`config.mk`:
```
export PLATFORM = ihp-sg13g2
export DESIGN_NAME = ad7264_frame_sequencer
export DESIGN_NICKNAME = d
export VERILOG_FILES = /design/src/rtl/ad7264_frame_sequencer.sv
export SDC_FILE = /design/constraint.sdc
export NUM_CORES = 1
export LEC_CHECK = 0
export BUFFER_PORTS_ARGS = -buffer_cell sg13g2_buf_2
export CAP_MARGIN = 40
export CORE_MARGIN = 20
export CORE_UTILIZATION = 55
export DETAILED_ROUTE_END_ITERATION = 7
export PLACE_DENSITY = 0.75
export SETUP_SLACK_MARGIN = 0.2
export SLEW_MARGIN = 10
export SYNTH_ARGS = -nofsm -noshare
export SYNTH_HDL_FRONTEND = slang
export SYNTH_SLANG_ARGS = --single-unit
```
`constraint.sdc`:
```
create_clock -name Clk -period 7.7 [get_ports Clk]
set_input_delay 1.54 -clock Clk [delete_from_list [all_inputs] [get_ports Clk]]
set_output_delay 1.54 -clock Clk [all_outputs]
set_load 0.01 [all_outputs]
```
`src/rtl/ad7264_frame_sequencer.sv`:
```
// SPI frame sequencer for the dual-channel AD7264 (CPOL=1, CPHA=1): SS/SCLK generation,
// MSB-first command shift-out and simultaneous capture of both MISO lines into parallel results.
module ad7264_frame_sequencer #(
    parameter int CLK_DIV     = 2,
    parameter int FRAME_BITS  = 32,
    parameter int CMD_BITS    = 8,
    parameter int DATA_BITS   = 14,
    parameter int DATA_OFFSET = 16,
    parameter int CS_SETUP    = 2,
    parameter int CS_HOLD     = 2,
    parameter int QUIET       = 4
) (
    input  logic                 Clk,
    input  logic                 reset,
    input  logic                 start,
    input  logic [CMD_BITS-1:0]  cmd,
    output logic                 busy,
    output logic                 SCLK,
    output logic                 MOSI,
    input  logic                 MISOA,
    input  logic                 MISOB,
    output logic                 SS,
    output logic [DATA_BITS-1:0] data_a,
    output logic [DATA_BITS-1:0] data_b,
    output logic                 valid
);

    localparam int MAX_A = (CLK_DIV > CS_SETUP) ? CLK_DIV : CS_SETUP;
    localparam int MAX_B = (CS_HOLD > QUIET) ? CS_HOLD : QUIET;
    localparam int MAX_C = (MAX_A > MAX_B) ? MAX_A : MAX_B;
    localparam int CNT_W = $clog2(MAX_C + 1);
    localparam int BIT_W = $clog2(FRAME_BITS + 1);

    typedef enum logic [2:0] {
        S_IDLE,
        S_SETUP,
        S_SHIFT,
        S_HOLD,
        S_QUIET
    } state_t;

    state_t                r_state, w_state;
    logic [CNT_W-1:0]      r_cnt, w_cnt;
    logic [BIT_W-1:0]      r_bit_cnt, w_bit_cnt;
    logic [CMD_BITS-1:0]   r_cmd, w_cmd;
    logic [FRAME_BITS-1:0] r_rx_a, w_rx_a;
    logic [FRAME_BITS-1:0] r_rx_b, w_rx_b;
    logic                  r_sclk, w_sclk;
    logic                  r_mosi, w_mosi;
    logic                  r_ss, w_ss;
    logic                  r_busy, w_busy;
    logic                  r_valid, w_valid;
    logic [DATA_BITS-1:0]  r_data_a, w_data_a;
    logic [DATA_BITS-1:0]  r_data_b, w_data_b;

    always_ff @(posedge Clk or posedge reset) begin
        if (reset) begin
            r_state   <= S_IDLE;
            r_cnt     <= '0;
            r_bit_cnt <= '0;
            r_cmd     <= '0;
            r_rx_a    <= '0;
            r_rx_b    <= '0;
            r_sclk    <= 1'b1;
            r_mosi    <= 1'b0;
            r_ss      <= 1'b1;
            r_busy    <= 1'b0;
            r_valid   <= 1'b0;
            r_data_a  <= '0;
            r_data_b  <= '0;
        end else begin
            r_state   <= w_state;
            r_cnt     <= w_cnt;
            r_bit_cnt <= w_bit_cnt;
            r_cmd     <= w_cmd;
            r_rx_a    <= w_rx_a;
            r_rx_b    <= w_rx_b;
            r_sclk    <= w_sclk;
            r_mosi    <= w_mosi;
            r_ss      <= w_ss;
            r_busy    <= w_busy;
            r_valid   <= w_valid;
            r_data_a  <= w_data_a;
            r_data_b  <= w_data_b;
        end
    end

    always_comb begin
        w_state   = r_state;
        w_cnt     = r_cnt;
        w_bit_cnt = r_bit_cnt;
        w_cmd     = r_cmd;
        w_rx_a    = r_rx_a;
        w_rx_b    = r_rx_b;
        w_sclk    = r_sclk;
        w_mosi    = r_mosi;
        w_ss      = r_ss;
        w_busy    = r_busy;
        w_valid   = 1'b0;
        w_data_a  = r_data_a;
        w_data_b  = r_data_b;

        case (r_state)
            S_IDLE: begin
                if (start) begin
                    w_cmd     = cmd;
                    w_state   = S_SETUP;
                    w_ss      = 1'b0;
                    w_busy    = 1'b1;
                    w_sclk    = 1'b1;
                    w_mosi    = 1'b0;
                    w_cnt     = '0;
                    w_bit_cnt = '0;
                end
            end
            S_SETUP: begin
                if (r_cnt == CNT_W'(CS_SETUP - 1)) begin
                    w_state = S_SHIFT;
                    w_cnt   = '0;
                end else begin
                    w_cnt = r_cnt + 1'b1;
                end
            end
            S_SHIFT: begin
                if (r_cnt == CNT_W'(CLK_DIV - 1)) begin
                    w_cnt  = '0;
                    w_sclk = ~r_sclk;
                    if (r_sclk) begin
                        // Falling edge: present next command bit; zeros fill once the command is exhausted.
                        w_mosi = r_cmd[CMD_BITS-1];
                        w_cmd  = r_cmd << 1;
                    end else begin
                        w_rx_a    = {r_rx_a[FRAME_BITS-2:0], MISOA};
                        w_rx_b    = {r_rx_b[FRAME_BITS-2:0], MISOB};
                        w_bit_cnt = r_bit_cnt + 1'b1;
                        if (r_bit_cnt == BIT_W'(FRAME_BITS - 1)) begin
                            w_state = S_HOLD;
                        end
                    end
                end else begin
                    w_cnt = r_cnt + 1'b1;
                end
            end
            S_HOLD: begin
                if (r_cnt == CNT_W'(CS_HOLD - 1)) begin
                    w_ss     = 1'b1;
                    w_mosi   = 1'b0;
                    w_data_a = r_rx_a[DATA_OFFSET +: DATA_BITS];
                    w_data_b = r_rx_b[DATA_OFFSET +: DATA_BITS];
                    w_valid  = 1'b1;
                    w_state  = S_QUIET;
                    w_cnt    = '0;
                end else begin
                    w_cnt = r_cnt + 1'b1;
                end
            end
            S_QUIET: begin
                if (r_cnt == CNT_W'(QUIET - 1)) begin
                    w_busy  = 1'b0;
                    w_state = S_IDLE;
                    w_cnt   = '0;
                end else begin
                    w_cnt = r_cnt + 1'b1;
                end
            end
            default: begin
                w_state = S_IDLE;
            end
        endcase
    end

    assign busy   = r_busy;
    assign SCLK   = r_sclk;
    assign MOSI   = r_mosi;
    assign SS     = r_ss;
    assign data_a = r_data_a;
    assign data_b = r_data_b;
    assign valid  = r_valid;

endmodule

```
==> metrics.txt, run 1 <==
share of cells above drive strength 1=21.9%; syn nets=332; top_reg_cell synth=dfrbpq_1; violated checks=max-fanout violations; gpl congestion=0.470; Fin. Hold Viols=0; CP max stage cell=dfrbpq_1; sequential area share after synthesis=64.9%; vias per inst=6.05; Worst path max stage delay=200 ps; routed wl Metal3=5000 µm; Metal4 routed WL=73 µm; Worst Skew=roughly 6.7 ps; CTS Buf Count=49; leak pwr=between 300 and 400 nW; total track usage=6.11%; DR WL/cell=25.6 µm; GRT Residual Overflow=0; area grow syn2layout=15.3%; commonest cells in the netlist=dfrbpq_1, mux2_1, o21ai_1, nand2_1, nand3_1; Core Rows=32; initial antenna violation count=0; Worst Hold Class=reg2reg; data arrival time of the worst path=760 ps; TNS Setup=0 ps; fillcell total=around 680; top sig layer=Metal4; Final setup viols=0; Clock Root Buffer=buf_4; largest net degree at the start of global routing=17; Max-Cap Viols=0; kind of start point of the critical path=flop; DRT iter0 DRCs=85; first-pass GRT wire length=~19,000 µm; Yosys top cell area share=64.9%; Post-DP HPWL=8120 µm; ANT cells=0; die width=165 µm; CTS resizes=0; outcome=complete, but fails checks; DRT Pass-1 Iters=4; Tmin final=around 2300 ps; worst-path fanout max=4; Synth area leaders=dfrbpq_1, mux2_1, buf_8, o21ai_1, buf_4; die footprint=27,100 µm²; Tapcell Cnt=0; Port Buffer Count=45; synth warn=1; CTS tree=built; WP data required=about 6000 ps; sum of routed wire segments on Metal2=6390 µm; TritonCTS Sinks=113; Die Y=165 µm; clock slew at reported path FFs=30 ps; RSZ-0062 raised after global routing=no; starting density of the core=56.7%; Final Net Count=447; ANT nets after route=0; Post-Route WL=roughly 11,000 µm; area leader, netlist=dfrbpq_1; via count=2,703; CP bufs+invs=2; Synth cell types=30; num ports=46; Post-CTS Setup Inserts=0; CTS Hold Bufs=0; measured slew at the worst slew-check pin=447 ps; VDD IR max=1510 µV; CP Cell Sequence=inv_1 -> buf_2; vias in the first global route=2,928; relative slew slack=roughly 82%; Achievable Freq=435 MHz; Netlist Area Pre-Place=8530 µm²; crit end category=primary output; Setup CP Type=reg2out; Syn Inst Count=319; count of state elements after synthesis=113; fin crit share=roughly 30%; core area=15,000 µm²; Clock Latency Late Sink=420 ps; count leader, synth=dfrbpq_1; DRC=0; delay-heaviest family, CP=flip-flops; Final Slew Violations=0; max-fanout violation count=1; total number of H-tree levels=5; clk buf depth=3; synthesized area per cell=around 27 µm²; fin util=65.4%; pwr dens=approximately 130 nW/µm²
==> placed cells by master (no fill, tap or decap), types with 2 or more instances in the layout <==
cell and instances:
dfrbpq_1 113, nand4_1 4, buf_2 45, nor2_1 4, a22oi_1 3, buf_8 16
nand2b_1 6, or2_1 2, nand3_1 9, buf_4 33, and4_1 2, buf_1 37
a21oi_1 3, nand3b_1 2, inv_1 21, mux2_1 104, and2_1 2, a21o_1 2
o21ai_1 13, nor4_1 3, nand2_1 9, nor3_1 2, nor2b_1 4, or3_1 3
==> metrics by stage <==
step | instances | hold WS [ps] | setup slack [ps] | cell area, µm² | power (mW)
after floorplan | 319 | 276 | 4010 | 8530 | 0.811
after global placement | 383 | 298 | 5120 | 8890 | 0.814
after detailed placement | 383 | 298 | 5080 | 8890 | 0.814
after CTS | 447 | 309 | 5380 | 9830 | 1.30
after global routing | 447 | 318 | 5340 | 9830 | 1.33
final | 447 | 308 | 5400 | 9830 | 1.29
==> cell type report <==
cell class | instances | area (µm²) | share of cell area, %
Clock buffer | 49 | 856 | 8.71
Clock inverter | 15 | 81.6 | 0.831
Inverter | 6 | 32.7 | 0.332
Multi-Input combinational cell | 182 | 2650 | 26.9
Sequential cell | 113 | 5540 | 56.3
Timing Repair Buffer | 82 | 677 | 6.89
==> logic make-up (layout without fill, tap and decap cells) <==
| logic type | after synthesis | count (layout) | share of synthesized area (%) |
|---|---|---|---|
| buffers and inverters | 24 | 152 | 4.06 |
| XOR/XNOR | 1 | 1 | 0.170 |
| multiplexers | 104 | 104 | 22.1 |
| AO/OA/AOI/OAI | 21 | 21 | 2.38 |
| flip-flops | 113 | 113 | 64.9 |
| AND/OR/NAND/NOR | 56 | 56 | 6.34 |
==> state kept, by name, indices dropped and copies added, names as in the netlist <==
| name | count |
|---|---|
| r_rx_a | 30 |
| r_rx_b | 30 |
| data_a | 14 |
| data_b | 14 |
| r_cmd | 8 |
| r_bit_cnt | 6 |
| r_cnt | 3 |
| r_state | 3 |
| MOSI | 1 |
| SCLK | 1 |
| SS | 1 |
| busy | 1 |
| valid | 1 |
==> worst min-delay path: stages (launching register included) <==
cell      delay [ps]
dfrbpq_1         190
nand2b_1          40
o21ai_1           40
==> final timing paths <==
path / cells past startpoint / end / slack (ps) / startpoint
setup / recovery: 2 / SCLK / 5400 / SCLK
hold / removal: 2 / busy / 310 / busy
setup reg to reg: 8 / r_rx_a[16] / 5670 / r_cnt[0]
hold reg to reg: 2 / busy / 310 / busy
max in group asynchronous: 5 / r_rx_a[17] / 5520 / reset
min in group asynchronous: 2 / r_rx_b[20] / 1460 / reset
==> metal layers <==
layer | vias to the layer above | global-route usage, %
Metal5 | - | 0
Metal4 | 0 | 0
Metal2 | 1217 | 15.5
Metal1 | 1468 | -
Metal3 | 18 | 9.57
==> power by group <==
group	internal, mW	total, mW	switching (mW)
clock network	0.313	0.487	0.173
logic	0.00547	0.0145	0.00894
registers	0.790	0.792	0.00204
(Power assumes the default switching activity.)
==> run 2, diff against run 1 <==
- clock period: 7.7 -> 2.2 ns (I/O delays scaled with it)
==> metrics.txt, run 2 (same netlist as run 1, synthesis figures left out) <==
measured slew at the worst slew-check pin=371 ps (-75.5 ps); most common cell after layout, fill and taps aside=dfrbpq_1; clock slew at reported path FFs=40 ps (about the same); max-fanout violation count=1 (unchanged); Tapcell Cnt=0 (unchanged); Post-Route WL=12,000 µm (+4.4%); Post-DP HPWL=8210 µm (+1.1%); Power Total=4.54 mW (+250%); TNS Setup=0 ps (unchanged); worst hold endpoint=r_cmd[0]; Achievable Freq=678 MHz; CTS Buf Count=49 (unchanged); ANT cells=0 (unchanged); hold path start=cmd[0]; Top Registers=r_rx_a (30), r_rx_b (30); die width=165 µm (unchanged); Post-CTS Setup Inserts=0 (unchanged); Worst R2R End=r_rx_b[24]; largest net degree at the start of global routing=17 (unchanged); relative slew slack=85.2% (+3.0 points); clk buf depth=3 (unchanged); num ports=46 (unchanged); total track usage=6.26% (+0.16 points); Reg2Reg Setup Slack=730 ps (-4940 ps); commonest non-fill, non-tap cells in the layout=dfrbpq_1, mux2_1, buf_2; fin crit share=67.0%; CTS tree=built; sum of routed wire segments on Metal2=6570 µm (+2.8%); Final Slew Violations=0 (unchanged); CTS Hold Bufs=0 (unchanged); crit end category=flop; Clock Root Buffer=buf_4; gpl congestion=0.473 (+0.47%); data arrival time of the worst path=1770 ps (+1010 ps); starting density of the core=56.7% (unchanged); Die Y=165 µm (unchanged); Final setup viols=0 (unchanged); FF-to-FF Start=r_state[1]; Metal4 routed WL=125 µm (+71%); Max-Cap Viols=0 (unchanged); WP data required=2500 ps (-3660 ps); vias in the first global route=3,005 (+2.6%); Reg2Reg Depth=5 (-3); Worst Hold Class=in2reg; design area=9890 µm² (+0.59%); initial antenna violation count=0 (unchanged); worst-path fanout max=8 (+4); DR WL/cell=26.5 µm (+3.2%); CTS resizes=0 (unchanged); Core Rows=32 (unchanged); DRT iter0 DRCs=93 (+9.4%); Worst Hold Depth=3 (+1); DRC=0 (unchanged); area grow syn2layout=15.9%; first-pass GRT wire length=19,200 µm (+2.0%); ANT nets after route=0 (unchanged); die footprint=27,100 µm² (unchanged); Final Net Count=452 (+1.1%); GRT Residual Overflow=0 (unchanged); DRT Pass-1 Iters=4 (unchanged); core area=15,000 µm² (unchanged); Tmin final=1470 ps; Worst Skew=6.86 ps (+0.137 ps); share of cells above drive strength 1=23.7% (+1.7 points); outcome=complete, but fails checks; kind of start point of the critical path=flop; routed wl Metal3=5270 µm (+5.4%); Setup CP Type=reg2reg; VDD IR max=5000 µV (+230%); cell area after placement=8950 µm² (+0.65%); fin util=65.7% (+0.39 points); vias per inst=6.21 (+2.8%); Clock Latency Late Sink=420 ps (about the same); Fin. Hold Viols=0 (unchanged); violated checks=max-fanout violations; via count=2,809 (+3.9%); total number of H-tree levels=5 (unchanged); pwr dens=459 nW/µm² (+250%); TritonCTS Sinks=113 (unchanged); Port Buffer Count=45 (unchanged); RSZ-0062 raised after global routing=no; leak pwr=395 nW (-0.36%)
-- run 2: changes by cell type in the layout (fill, tap and decap cells not counted) --
cell / previous run / this run
buf_2: 45 / 52
inv_2: 0 / 1
buf_4: 33 / 34
buf_1: 37 / 34
inv_1: 21 / 20
-- run 2: metal layers --
layer / GRT usage, % / vias up / part of all wire (%)
Metal1: - / 1485 / -
Metal2: 15.9 / 1287 / 55
Metal3: 9.87 / 37 / 44
Metal4: 0 / 0 / 1.0
Metal5: 0 / - / 0
-- run 2: power breakdown --
| group | internal, mW | switching [mW] |
|---|---|---|
| Clock | 1.10 | 0.621 |
| Combinational | 0.0210 | 0.0323 |
| Sequential | 2.76 | 0.00728 |
-- run 2: per-stage QoR --
step	setup WS (ps)	std cells	hold slack, ps
after floorplan	562	319	276
after global placement	788	388	295
after detailed placement	753	388	298
after CTS	743	452	194
after global routing	604	452	178
final	726	452	205
-- run 2: worst max-delay path by stage --
stage	startpoint	end	depth (start not counted)
4_1_cts	r_cnt[0]	r_rx_a[0]	5
3_3_place_gp	r_cnt[0]	r_rx_a[0]	5
3_5_place_dp	r_cnt[0]	r_rx_b[24]	5
5_1_grt	r_state[1]	r_rx_a[0]	5
2_1_floorplan	reset	MOSI	1
6_report	r_state[1]	r_rx_b[24]	5
-- run 2: layout make-up --
class	count	area, µm²
repair buffers	87	733
fillers	669	5150
clock buffers	49	856
multi-input cells	182	2650
clock inverters	15	81.6
inverters	6	34.5
flip-flops and latches	113	5540
-- run 2: worst max-delay path, cell delays in order (launching register included) --
cell and delay, ps:
dfrbpq_1 220, buf_1 170, nand4_1 350, buf_2 220, buf_1 200, mux2_1 180
==> run 3, diff against run 2 <==
- clock period: 2.2 -> 1.41 ns (I/O delays scaled with it)
==> metrics.txt, run 3 (same netlist as run 1, synthesis figures left out) <==
outcome=complete, but fails checks; violated checks=max-fanout violations; Setup CP Type=reg2reg; relative slew slack=91.6% (+6.4 points); Non-Filler Instances=460 (+1.8%); worst-path fanout max=8 (unchanged); gpl congestion=0.467 (-1.1%); VDD IR max=9230 µV (+85%); Final Slew Violations=0 (unchanged); kind of start point of the critical path=flop; WP data required=1710 ps (-790 ps); share of cells above drive strength 1=26.3% (+2.6 points); measured slew at the worst slew-check pin=211 ps (-160 ps); num ports=46 (unchanged); CTS tree=built; RSZ-0062 raised after global routing=no; total number of H-tree levels=5 (unchanged); Comb pwr share=1.2% (about the same); leak pwr=394 nW (-0.14%); starting density of the core=56.7% (unchanged); Internal Power=6.06 mW (+56%); Max-Cap Viols=0 (unchanged); Tapcell Cnt=0 (unchanged); Clock Latency Late Sink=420 ps (about the same); pwr dens=707 nW/µm² (+54%); CTS Hold Bufs=0 (unchanged); FF-to-FF Start=r_cnt[0]; sequential power share=61.0% (about the same); TNS Setup=0 ps (unchanged); Tmin final=1140 ps (-333 ps); core area=15,000 µm² (unchanged); Fin. Hold Viols=0 (unchanged); CP startpoint=r_cnt[0]; hold path start=cmd[0]; Final Net Count=460 (+1.8%); data arrival time of the worst path=1440 ps (-330 ps); vias per inst=5.97 (-3.9%); largest net degree at the start of global routing=17 (unchanged); Clock Root Buffer=buf_4; first-pass GRT wire length=18,600 µm (-3.3%); Die Y=165 µm (unchanged); Core Rows=32 (unchanged); clk buf depth=3 (unchanged); Top Registers=r_rx_a (30), r_rx_b (30); switching share of power=14.5% (about the same); Achievable Freq=876 MHz (+29%); ANT nets after route=0 (unchanged); DP Cell Count=390 (+0.52%); most common cell after layout, fill and taps aside=dfrbpq_1; vias in the first global route=3,023 (+0.60%); Worst Skew=5.07 ps (-1.79 ps); DRT iter0 DRCs=118 (+27%); fillcell total=639 (-4.5%); Post-DP HPWL=8090 µm (-1.5%); CTS Buf Count=49 (unchanged); max-fanout violation count=1 (unchanged); Worst Hold Class=in2reg; GRT Residual Overflow=0 (unchanged); fin crit share=80.9% (+14 points); Reg2Reg Setup Slack=270 ps (-460 ps); crit end category=flop; via count=2,747 (-2.2%); die width=165 µm (unchanged); area grow syn2layout=17.6%; TritonCTS Sinks=113 (unchanged); Clk pwr share=37.8% (about the same); Final setup viols=0 (unchanged); Port Buffer Count=45 (unchanged); total track usage=6.07% (-0.20 points); Post-Route WL=11,600 µm (-3.2%); clock slew at reported path FFs=30 ps (about the same); ANT cells=0 (unchanged); initial antenna violation count=0 (unchanged); DRT Pass-1 Iters=4 (unchanged); DR WL/cell=25.2 µm (-4.9%); Net Sw Power=1.03 mW (+56%); die footprint=27,100 µm² (unchanged); commonest non-fill, non-tap cells in the layout=dfrbpq_1, mux2_1, buf_2; DRC=0 (unchanged)
==> run 3: cell types whose count changed in the layout (fill, tap and decap cells not counted), sizes merged <==
| cell | previous run | this run |
|---|---|---|
| buf | 136 | 144 |
==> run 3: power by group through the flow <==
stage | logic (mW) | registers (mW) | clock network, mW
finish | 0.0856 | 4.32 | 2.68
floorplan | 0.0465 | 4.36 | 0
detailed placement | 0.0874 | 4.37 | 0
global placement | 0.0849 | 4.37 | 0
CTS | 0.0877 | 4.32 | 2.72
global route | 0.0948 | 4.32 | 2.90
==> run 3: routing by layer <==
metal	vias up	track usage, %	wire length [µm]	share of wire, %
Metal2	1216	15.0	6270	54
Metal5	-	0	0	0
Metal3	25	9.82	5200	45
Metal4	0	0.0170	112	0.97
Metal1	1506	-	-	-
==> run 3: what timing repair did <==
action / in CTS / in global routing
gates resized for setup: 3 / 9
setup buffers: 2 / 4
setup endpoints to repair: 23 / 67
pin swaps: 1 / 2
==> run 3: metrics by stage <==
stage	total power [mW]	setup WS (ps)	hold WS (ps)	util, %	cell area, µm²
floorplan	4.41	367	276	-	8530
global placement	4.45	192	293	59.9	9010
detailed placement	4.45	163	291	59.9	9010
CTS	7.13	203	18.6	66.3	9970
global route	7.32	212	11.8	66.7	10000
finish	7.09	269	29.9	66.7	10000
==> run 3: area by class of cell <==
cell class | instances | area (µm²) | share of cell area (%)
Sequential cell | 113 | 5540 | 55.2
Multi-Input combinational cell | 182 | 2650 | 26.4
Timing Repair Buffer | 95 | 869 | 8.66
Clock buffer | 49 | 856 | 8.54
Clock inverter | 15 | 81.6 | 0.814
Inverter | 6 | 38.1 | 0.380
==> run 3: worst paths after layout <==
kind                              end  cells past startpoint
max reg2reg                  r_cmd[4]                      6
min reg2reg                  r_cmd[0]                      2
max                          r_cmd[4]                      6
min in group asynchronous  r_rx_b[24]                      2
min                          r_cmd[0]                      3
max in group asynchronous   data_a[8]                      4
==> run 3: critical path, cell delays in order (launching register included) <==
cell	delay, ps
dfrbpq_2	200
nor2b_2	140
buf_1	90
nand2_1	100
o21ai_1	160
buf_4	170
mux2_1	170
